File: src/rtl/lfsr_tap_scanner.sv
// Scans every non-zero feedback-tap polynomial of a WIDTH-bit Fibonacci LFSR from a common seed
// and reports period/maximality per polynomial. Optional macro: LFSR_SCAN_MAXONLY_EN.
module lfsr_tap_scanner #(
  parameter int WIDTH     = 3,
  parameter int MAX_STEPS = 2**WIDTH
) (
  input  logic             clock,
  input  logic             reset,
  input  logic             start,
  input  logic [WIDTH-1:0] seed,
  output logic             busy,
  output logic             res_valid,
  input  logic             res_ready,
  output logic [WIDTH-1:0] res_taps,
  output logic [WIDTH:0]   res_period,
  output logic             res_maximal,
  output logic             done
);

  localparam logic [WIDTH:0] MAX_C   = (WIDTH+1)'(MAX_STEPS);
  localparam logic [WIDTH:0] MAX_PER = (WIDTH+1)'((2**WIDTH) - 1);

  typedef enum logic [2:0] {S_IDLE, S_LOAD, S_STEP, S_REPORT, S_DONE} state_t;

  state_t           st;
  logic [WIDTH-1:0] seed_q;
  logic [WIDTH-1:0] taps;
  logic [WIDTH-1:0] lfsr;
  logic [WIDTH:0]   cnt;

  logic [WIDTH-1:0] lfsr_nxt;
  logic [WIDTH:0]   cnt_inc;
  logic             hit;
  logic             stop;
  logic [WIDTH:0]   per_nxt;
  logic             max_nxt;
  logic             last_taps;

  always_comb begin
    lfsr_nxt  = {lfsr[WIDTH-2:0], ^(lfsr & taps)};
    cnt_inc   = cnt + (WIDTH+1)'(1);
    hit       = (lfsr_nxt == seed_q);
    stop      = hit || (cnt_inc == MAX_C);
    per_nxt   = hit ? cnt_inc : '0;
    max_nxt   = (per_nxt == MAX_PER);
    last_taps = (taps == {WIDTH{1'b1}});
  end

  always_ff @(posedge clock) begin
    if (reset) begin
      st          <= S_IDLE;
      seed_q      <= '0;
      taps        <= '0;
      lfsr        <= '0;
      cnt         <= '0;
      busy        <= 1'b0;
      res_valid   <= 1'b0;
      res_taps    <= '0;
      res_period  <= '0;
      res_maximal <= 1'b0;
      done        <= 1'b0;
    end else begin
      case (st)
        S_IDLE: begin
          if (start) begin
            seed_q <= seed;
            taps   <= WIDTH'(1);
            busy   <= 1'b1;
            st     <= S_LOAD;
          end
        end
        S_LOAD: begin
          lfsr <= seed_q;
          cnt  <= '0;
          st   <= S_STEP;
        end
        S_STEP: begin
          lfsr <= lfsr_nxt;
          cnt  <= cnt_inc;
          if (stop) begin
`ifdef LFSR_SCAN_MAXONLY_EN
            if (!max_nxt) begin
              // Non-maximal result is dropped: move straight on to the next tap set.
              if (last_taps) begin
                done <= 1'b1;
                st   <= S_DONE;
              end else begin
                taps <= taps + WIDTH'(1);
                st   <= S_LOAD;
              end
            end else begin
              res_valid   <= 1'b1;
              res_taps    <= taps;
              res_period  <= per_nxt;
              res_maximal <= max_nxt;
              st          <= S_REPORT;
            end
`else
            res_valid   <= 1'b1;
            res_taps    <= taps;
            res_period  <= per_nxt;
            res_maximal <= max_nxt;
            st          <= S_REPORT;
`endif
          end
        end
        S_REPORT: begin
          if (res_ready) begin
            res_valid <= 1'b0;
            if (last_taps) begin
              done <= 1'b1;
              st   <= S_DONE;
            end else begin
              taps <= taps + WIDTH'(1);
              st   <= S_LOAD;
            end
          end
        end
        S_DONE: begin
          done <= 1'b0;
          busy <= 1'b0;
          st   <= S_IDLE;
        end
        default: st <= S_IDLE;
      endcase
    end
  end

endmodule
File: config.mk
export PLATFORM = asap7
export DESIGN_NAME = lfsr_tap_scanner
export DESIGN_NICKNAME = d
export VERILOG_FILES = /design/src/rtl/lfsr_tap_scanner.sv
export SDC_FILE = /design/constraint.sdc
export NUM_CORES = 1
export LEC_CHECK = 0
export BUFFER_PORTS_ARGS = -buffer_cell BUFx2_ASAP7_75t_R
export CORE_UTILIZATION = 55
export CORNER = TC
export CTS_BUF_LIST = BUFx8_ASAP7_75t_R
export CTS_CLUSTER_SIZE = 30
export DETAILED_ROUTE_END_ITERATION = 6
export PLACE_DENSITY = 0.77
export SLEW_MARGIN = 5
export SYNTH_ARGS = -nofsm -noshare
export SYNTH_HDL_FRONTEND = slang
export SYNTH_SLANG_ARGS = --single-unit
File: constraint.sdc
# times in ps, capacitances in fF
create_clock -name clock -period 280 [get_ports clock]
set_input_delay 42 -clock clock [delete_from_list [all_inputs] [get_ports clock]]
set_output_delay 42 -clock clock [all_outputs]
set_load 2 [all_outputs]
==> results of run 1 <==
-- power breakdown --
group	internal [mW]	switching [mW]	leakage, nW	total [mW]
registers	0.150	0.0211	6.00	0.171
logic	0.0896	0.0982	14.8	0.188
clock network	0.0376	0.0355	0.767	0.0732
-- path summary, 6_finish.rpt --
kind | from | to | slack (ps) | cells past startpoint
setup / recovery | lfsr[1] | res_taps[1] | 20 | 7
hold / removal | res_ready | res_valid | 25 | 3
setup reg to reg | lfsr[1] | res_taps[1] | 20 | 7
hold reg to reg | res_taps[2] | res_taps[2] | 59 | 1
-- layout make-up --
type | instances | area share, %
multi-input cells | 107 | 47.9
inverters | 20 | 3.53
well taps | 44 | 5.18
repair buffers | 29 | 9.24
flip-flops and latches | 27 | 31.8
clock buffers | 3 | 2.12
clock inverters | 1 | 0.235
-- Yosys cell counts --
master | instances | share of area (%)
DFFHQNx1 | 27 | 37
INVx1 | 20 | 4.1
NAND2x1 | 12 | 4.9
NOR2x1 | 11 | 4.5
OA211x2 | 11 | 6.0
AND3x1 | 9 | 3.7
AOI211x1 | 8 | 6.6
AO21x1 | 7 | 2.9
OR3x1 | 7 | 2.9
AND2x2 | 6 | 2.5
OA21x2 | 6 | 2.9
AND4x1 | 4 | 1.9
BUFx2 | 4 | 1.4
BUFx3 | 4 | 1.6
OR2x2 | 4 | 1.6
AOI21x1 | 3 | 1.6
XNOR2x2 | 3 | 2.3
AO32x1 | 2 | 1.1
NOR2x2 | 2 | 1.4
XNOR2x1 | 2 | 1.6
XOR2x2 | 2 | 1.5
AO221x1 | 1 | 0.69
AO22x2 | 1 | 0.69
AO33x2 | 1 | 0.69
NAND2x2 | 1 | 0.69
NOR3x1 | 1 | 0.75
OA31x2 | 1 | 1.0
OAI21x1 | 1 | 0.55
XOR2x1 | 1 | 0.82
-- logic make-up (layout without fill, tap and decap cells) --
kind of cell / Yosys count / after routing / synth area share, %
AO/OA/AOI/OAI: 42 / 42 / 24.7
AND/OR/NAND/NOR: 57 / 57 / 24.9
flip-flops: 27 / 27 / 37.0
XOR/XNOR: 8 / 8 / 6.24
buffers and inverters: 28 / 53 / 7.13
-- routing by layer --
layer | wire length (um) | share of wire (%)
M2 | 128 | 35
M3 | 197 | 54
M4 | 28 | 7.7
M5 | 10 | 2.7
M6 | 0 | 0
M7 | 0 | 0
-- registers in the layout, summed over array words and instances (netlist names) --
signal,flops
cnt,4
res_period,4
lfsr,3
res_taps,3
seed_q,3
st,3
taps,3
busy,1
done,1
res_maximal,1
res_valid,1
-- worst max-delay path: stages, from the launching register on --
cell and delay, ps:
DFFHQNx1 72, NOR2x2 21, XNOR2x1 26, XOR2x1 31, AO22x2 39, NAND2x2 19
BUFx3 25, AOI211x1 18
-- metrics by stage --
step | setup WS [ps] | total power [mW]
2_1_floorplan | 16.6 | 0.330
3_3_place_gp | 24.4 | 0.359
3_5_place_dp | 20.9 | 0.362
4_1_cts | 20.6 | 0.433
5_1_grt | 10.4 | 0.446
6_report | 20.0 | 0.432
-- cell usage in the layout (no fill, tap or decap), types with 2 or more instances in the layout --
master / instances
AND2x2: 6
AND3x1: 9
AND4x1: 4
AO21x1: 7
AO32x1: 2
AOI211x1: 8
AOI21x1: 3
BUFx2: 17
BUFx3: 12
BUFx8: 3
DFFHQNx1: 27
INVx1: 20
NAND2x1: 12
NOR2x1: 11
NOR2x2: 2
OA211x2: 11
OA21x2: 6
OR2x2: 4
OR3x1: 7
XNOR2x1: 2
XNOR2x2: 3
XOR2x2: 2
==> impl_metrics.py, run 1 <==
metrics = {
    "critical_path": {
        "worst_setup_path_start_kind": "register",
        "worstPathRequired_ps": 320,
        "crit_arrival_ps": 300,
        "critPathMaxFanout": 5,
        "end_kind": "register",
        "path_class": "reg2reg",
    },
    "floorplanning": {
        "row_count": 22,
        "initial_core_util_pct": 58.2,
        "fp.dieW_um": 8.22,
        "design.portCount": 18,
        "core_sq_um": 36.6,
        "die_y_um": 8.22,
        "die-area_sq_um": 67.6,
    },
    "global_route": {
        "grt-ovfl-total": 0,
        "grt.m2_usage_pct": 15.3,
        "first_global_vias": 1446,
        "grt_util_m3_pct": 15.8,
        "grtUsagem4_pct": 2.52,
        "grt_start_max_net_pins": 17,
        "track_usage_pct": 7.42,
        "grt_first_pass_wirelength_um": 634,
        "top_usage_layer": "M3",
    },
    "worst_hold_path": {
        "min_path_type": "in2reg",
    },
    "synthesis": {
        "syn-num-nets": 169,
        "synth_seq_area_share_pct": 37.0,
        "syn_area_sq_um": 21.3,
        "synth_seq_cells": 27,
        "synth.distinct_cells": 29,
        "syn_avg_cell_area_sq_um": 0.131,
        "synthCells": 162,
        "yosysWarnings": 1,
    },
    "final_layout": {
        "syn_to_final_growth_pct": 16.5,
        "fillCellCount": 195,
        "multi_input_area_sq_um": 11.9,
        "final-seq-area_sq_um": 7.87,
        "n_antenna_cell": 0,
        "final_area_sq_um": 24.8,
        "final_cells": 231,
        "post-route-util_pct": 67.8,
        "nNetsFinal": 195,
        "layout-drive-gt1-share_pct": 38.0,
    },
    "power_and_ir_drop": {
        "p_leak_nw": 21.5,
        "power.density_mw_per_mm2": 17400,
        "ir_drop_uv": 5150,
    },
    "timing": {
        "setup_viol": 0,
        "hold_viol_final": 0,
        "tns_ps": 0,
        "period_needed_ps": 260,
        "worst_slew_pin_slew_ps": 98.8,
        "fin_skew_ps": 1.95,
        "fmax_mhz": 3850,
        "slew_headroom_pct": 69.1,
        "rsz0062_at_grt": "false",
        "whs_ps": 25.1,
        "min_period_over_period_pct": 92.8,
        "maxSlewViolCount": 0,
    },
    "cts": {
        "cts_tree": "built",
        "cts_buffers": 3,
        "cts_max_level": 1,
        "postCtsSetupBuffers": 0,
        "holdBufCountCts": 0,
        "cts.sinks": 27,
        "clk_latency_ps": 46,
        "clk_pin_slew_worst_paths_ps": 18,
        "postCtsResizedCells": 0,
        "cts_root_buf": "BUFx8",
        "ctsLongestPathBuffers": 2,
    },
    "routing": {
        "dr.pass1.iters": 3,
        "ant_nets": 0,
        "num_vias": 1437,
        "drt-vias-per-instance": 6.22,
        "wire_per_inst_um": 1.58,
        "drc": 0,
        "drt_iter0_drc": 23,
        "wirelength_um": 366,
    },
    "place": {
        "routabilityCongestion": 0.506,
        "port-buffer-count": 17,
        "placed_cell_area_sq_um": 24.2,
        "dp.cells": 227,
        "place_hpwl_um": 281,
    },
    "run": {
        "max-cap-violations": 0,
    },
    "outcome": {
        "status": "finished, final reports clean",
    },
}
Power figures use the tool's default switching activity.
==> inputs of run 2 (changes only) <==
--- a/config.mk
+++ b/config.mk
@@ -5,7 +5,7 @@
 export SDC_FILE = /design/constraint.sdc
 export NUM_CORES = 1
 export LEC_CHECK = 0
-export BUFFER_PORTS_ARGS = -buffer_cell BUFx2_ASAP7_75t_R
+export BUFFER_PORTS_ARGS = -buffer_cell BUFx3_ASAP7_75t_R
 export CORE_UTILIZATION = 55
 export CORNER = TC
 export CTS_BUF_LIST = BUFx8_ASAP7_75t_R
==> run 2 against run 1 <==
Against the previous run: power is 0.52% lower; combinational power hardly changed; via count is 1.6% lower; maximum frequency is 1.2% lower.
==> impl_metrics.py, run 2 (synthesis results as in run 1) <==
metrics = {
    "outcome": {
        "status": "finished, final reports clean",
    },
    "global_route": {
        "grt_start_max_net_pins": 17,
        "grt-ovfl-total": 0,
        "first_global_vias": 1385,
        "track_usage_pct": 7.07,
        "grt_first_pass_wirelength_um": 612,
    },
    "cts": {
        "clk_pin_slew_worst_paths_ps": 18,
        "clk_latency_ps": 46,
        "holdBufCountCts": 0,
        "cts_root_buf": "BUFx8",
        "postCtsSetupBuffers": 0,
        "cts_tree": "built",
        "cts_buffers": 3,
        "ctsLongestPathBuffers": 2,
        "cts.sinks": 27,
        "cts_max_level": 1,
        "postCtsResizedCells": 0,
    },
    "final_layout": {
        "layout-drive-gt1-share_pct": 36.4,
        "final_cell_mix": "DFFHQNx1, BUFx3, INVx1",
        "final_common_cell": "DFFHQNx1",
        "final_area_sq_um": 24.8,
        "syn_to_final_growth_pct": 16.4,
        "n_antenna_cell": 0,
        "post-route-util_pct": 67.7,
        "nNetsFinal": 192,
        "biggestRegsByFlops": "cnt: 4 flops, res_period: 4 flops",
    },
    "timing": {
        "rsz0062_at_grt": "false",
        "setup_viol": 0,
        "hold_viol_final": 0,
        "worst_slew_pin_slew_ps": 95.7,
        "min_period_over_period_pct": 94.0,
        "tns_ps": 0,
        "maxSlewViolCount": 0,
        "slew_headroom_pct": 70.1,
        "period_needed_ps": 263,
        "fin_skew_ps": 1.98,
        "fmax_mhz": 3800,
    },
    "floorplanning": {
        "core_sq_um": 36.6,
        "fp.dieW_um": 8.22,
        "design.portCount": 18,
        "die-area_sq_um": 67.6,
        "initial_core_util_pct": 58.2,
        "die_y_um": 8.22,
        "row_count": 22,
    },
    "routing": {
        "drt-vias-per-instance": 6.20,
        "dr.pass1.iters": 2,
        "wirelength_um": 360,
        "drt_iter0_drc": 17,
        "ant_nets": 0,
        "num_vias": 1414,
        "m4_length_um": 26,
        "wire_per_inst_um": 1.58,
        "drc": 0,
        "wl_m3_um": 186,
        "wl_m2_um": 136,
    },
    "run": {
        "max-cap-violations": 0,
    },
    "critical_path": {
        "worstPathRequired_ps": 320,
        "crit_buf_inv": 1,
        "end_kind": "register",
        "critPathMaxFanout": 5,
        "cp_num_cells": 7,
        "slowest_stage": "DFFHQNx1",
        "crit_arrival_ps": 303,
        "max_stage_delay_ps": 72,
        "crit_chain": "NOR2x2 -> XNOR2x1 -> XOR2x1 -> AO22x2 -> NAND2x2 -> BUFx3 -> AOI211x1",
        "r2r_cells": 7,
        "path_delay_family": "flip-flops",
        "worst_setup_path_start_kind": "register",
        "path_class": "reg2reg",
    },
    "power_and_ir_drop": {
        "p_leak_nw": 21.9,
        "finalPower_mw": 0.429,
        "power.density_mw_per_mm2": 17300,
        "ir_drop_uv": 4670,
    },
    "place": {
        "place_hpwl_um": 278,
        "placed_cell_area_sq_um": 24.2,
        "port-buffer-count": 17,
        "routabilityCongestion": 0.503,
    },
    "worst_hold_path": {
        "hold_path_depth": 3,
        "min_path_type": "in2reg",
    },
}
==> run 2: cell count changes in the layout (fill, tap and decap cells not counted), sizes merged <==
cell	previous run	this run
BUF	32	29
==> run 2: where the power goes <==
part,leakage [nW],internal [mW],switching (mW)
logic,15.2,0.0892,0.0974
registers,6.00,0.150,0.0210
clock network,0.742,0.0374,0.0348
==> run 2: layout make-up <==
type | count | area (sq um)
Multi-Input combinational cell | 107 | 11.9
Fill cell | 190 | 11.8
Sequential cell | 27 | 7.87
Clock buffer | 3 | 0.525
Clock inverter | 1 | 0.0437
Inverter | 20 | 0.875
Tap cell | 44 | 1.28
Timing Repair Buffer | 26 | 2.27
==> run 2: worst paths after layout <==
| kind | startpoint | endpoint | slack (ps) |
|---|---|---|---|
| max | lfsr[1] | res_taps[1] | 17 |
| min | res_ready | res_valid | 23 |
| max reg2reg | lfsr[1] | res_taps[1] | 17 |
| min reg2reg | res_taps[2] | res_taps[2] | 59 |
==> run 2: worst min-delay path, stage by stage <==
cell and delay (ps):
BUFx3 14, AO21x1 19, AOI21x1 9
==> run 2: per-layer routing <==
metal / GRT usage, % / vias to the layer above / part of all wire, %
M5: 2.13 / 0 / 2.8
M7: 0 / - / 0
M1: - / 594 / -
M6: 0 / 0 / 0
M3: 15.3 / 70 / 52
M2: 14.3 / 738 / 38
M4: 2.70 / 12 / 7.2
==> run 2: through the flow <==
stage	worst slack [ps]	hold WS (ps)	cells
final	16.8	23.4	228
after global routing	8.57	24.1	228
after global placement	24.1	58.3	224
after CTS	17.3	23.2	228
after detailed placement	20.1	59.2	224
after floorplan	16.6	56.5	162
==> inputs of run 3 (changes only) <==
--- a/config.mk
+++ b/config.mk
@@ -12,6 +12,8 @@
 export CTS_CLUSTER_SIZE = 30
 export DETAILED_ROUTE_END_ITERATION = 6
 export PLACE_DENSITY = 0.77
+export REMOVE_ABC_BUFFERS = 1
+export SETUP_SLACK_MARGIN = 30.0
 export SLEW_MARGIN = 5
 export SYNTH_ARGS = -nofsm -noshare
 export SYNTH_HDL_FRONTEND = slang
==> run 3 against run 2 <==
Against the previous run: global-route usage is 0.077 points higher; clock power hardly changed; sequential cell count stayed put; maximum frequency is 3.3% higher; wire length is 2.5% higher; power is 7.1% higher; clock skew is 0.19 ps higher; worst hold slack worse by 0.83 ps; die area stayed put; combinational power is 17% higher; clock-buffer cell count stayed put; highest routed layer unchanged.
==> impl_metrics.py, run 3 (synthesis results as in run 1) <==
metrics = {
    "critical_path": {
        "startpoint": "lfsr[1]",
        "worst_setup_path_start_kind": "register",
        "worstPathRequired_ps": 316,
        "critPathMaxFanout": 5,
        "crit_arrival_ps": 290,
        "end_kind": "register",
        "timing.rr.start": "lfsr[1]",
        "path_class": "reg2reg",
    },
    "routing": {
        "routed.top_layer": "M5",
        "drt-vias-per-instance": 6.18,
        "num_vias": 1477,
        "drc": 0,
        "wl_m3_um": 192,
        "wirelength_um": 369,
        "dr.pass1.iters": 4,
        "drt_iter0_drc": 16,
        "ant_nets": 0,
        "m4_length_um": 28,
        "wire_per_inst_um": 1.54,
        "wl_m2_um": 135,
    },
    "final_layout": {
        "n_antenna_cell": 0,
        "final_common_cell": "BUFx3",
        "multi_input_area_sq_um": 12.0,
        "nNetsFinal": 203,
        "biggestRegsByFlops": "cnt: 4 flops, res_period: 4 flops",
        "final_cell_mix": "BUFx3, DFFHQNx1, INVx1",
        "final-seq-area_sq_um": 7.89,
        "layout-drive-gt1-share_pct": 41.5,
        "fillCellCount": 196,
        "post-route-util_pct": 71.1,
        "syn_to_final_growth_pct": 22.1,
    },
    "floorplanning": {
        "die_y_um": 8.22,
        "die-area_sq_um": 67.6,
        "design.portCount": 18,
        "row_count": 22,
        "fp.dieW_um": 8.22,
        "initial_core_util_pct": 58.2,
        "core_sq_um": 36.6,
    },
    "global_route": {
        "track_usage_pct": 7.15,
        "first_global_vias": 1404,
        "grt_first_pass_wirelength_um": 620,
        "grt-ovfl-total": 0,
        "grt_start_max_net_pins": 17,
    },
    "timing": {
        "maxSlewViolCount": 0,
        "fmax_mhz": 3930,
        "tns_ps": 0,
        "period_needed_ps": 255,
        "fin_skew_ps": 2.17,
        "min_period_over_period_pct": 91.0,
        "setup_viol": 0,
        "rsz0062_at_grt": "true",
        "worst_slew_pin_slew_ps": 100,
        "hold_viol_final": 0,
        "slew_headroom_pct": 68.6,
    },
    "worst_hold_path": {
        "min_path_type": "in2reg",
        "hold_path.startpoint": "reset",
    },
    "cts": {
        "clk_pin_slew_worst_paths_ps": 18,
        "cts_max_level": 1,
        "cts_buffers": 3,
        "ctsLongestPathBuffers": 2,
        "cts_tree": "built",
        "cts_root_buf": "BUFx8",
        "clk_latency_ps": 46,
        "cts.sinks": 27,
    },
    "outcome": {
        "status": "finished, final reports clean",
    },
    "place": {
        "routabilityCongestion": 0.485,
        "port-buffer-count": 17,
        "place_hpwl_um": 274,
    },
    "power_and_ir_drop": {
        "finalPower_mw": 0.460,
        "ir_drop_uv": 5500,
        "power.density_mw_per_mm2": 17700,
        "p_leak_nw": 24.2,
    },
    "run": {
        "max-cap-violations": 0,
    },
}
==> run 3: final timing paths <==
path	depth (start not counted)	to	slack, ps
setup / recovery	7	res_period[1]	25
hold / removal	2	res_valid	23
setup reg to reg	7	res_period[1]	25
hold reg to reg	1	res_taps[1]	59
==> run 3: what timing repair did <==
action,4_1_cts,5_1_grt
hold endpoints to repair,0,0
gates resized for setup,5,1
setup buffers,7,4
endpoints found under the setup margin,10,12
pin swaps,2,6
hold buffers,0,0
==> run 3: area by class of cell <==
class | instances | share of cell area [%]
Clock buffer | 3 | 2.02
Clock inverter | 1 | 0.168
Inverter | 20 | 3.37
Sequential cell | 27 | 30.4
Tap cell | 44 | 4.94
Timing Repair Buffer | 37 | 12.9
Multi-Input combinational cell | 107 | 46.2
==> run 3: power breakdown <==
group	internal [mW]	leakage [nW]	switching, mW
combinational	0.112	17.4	0.106
sequential	0.150	6.05	0.0197
clock	0.0374	0.742	0.0346
==> run 3: per-layer routing <==
metal / track usage, % / vias up
M7: 0 / -
M5: 2.64 / 0
M3: 15.3 / 74
M4: 1.90 / 13
M2: 14.9 / 773
M1: - / 617
M6: 0 / 0
==> run 3: critical path, stage by stage (launching register included) <==
cell,delay (ps)
DFFHQNx1,69
NOR2x2,20
XNOR2x1,26
XOR2x1,30
AO22x2,38
NAND2x2,21
BUFx3,21
AO21x1,17
==> run 3: per-stage QoR <==
step | worst slack, ps | hold slack [ps] | area (sq um) | instances
floorplan | 6.99 | 36.7 | 20.6 | 154
global placement | 24.7 | 58.3 | 24.2 | 224
detailed placement | 20.1 | 58.0 | 24.2 | 224
CTS | 26.5 | 23.0 | 25.6 | 235
global route | 18.6 | 23.1 | 26.0 | 239
finish | 25.3 | 22.6 | 26.0 | 239
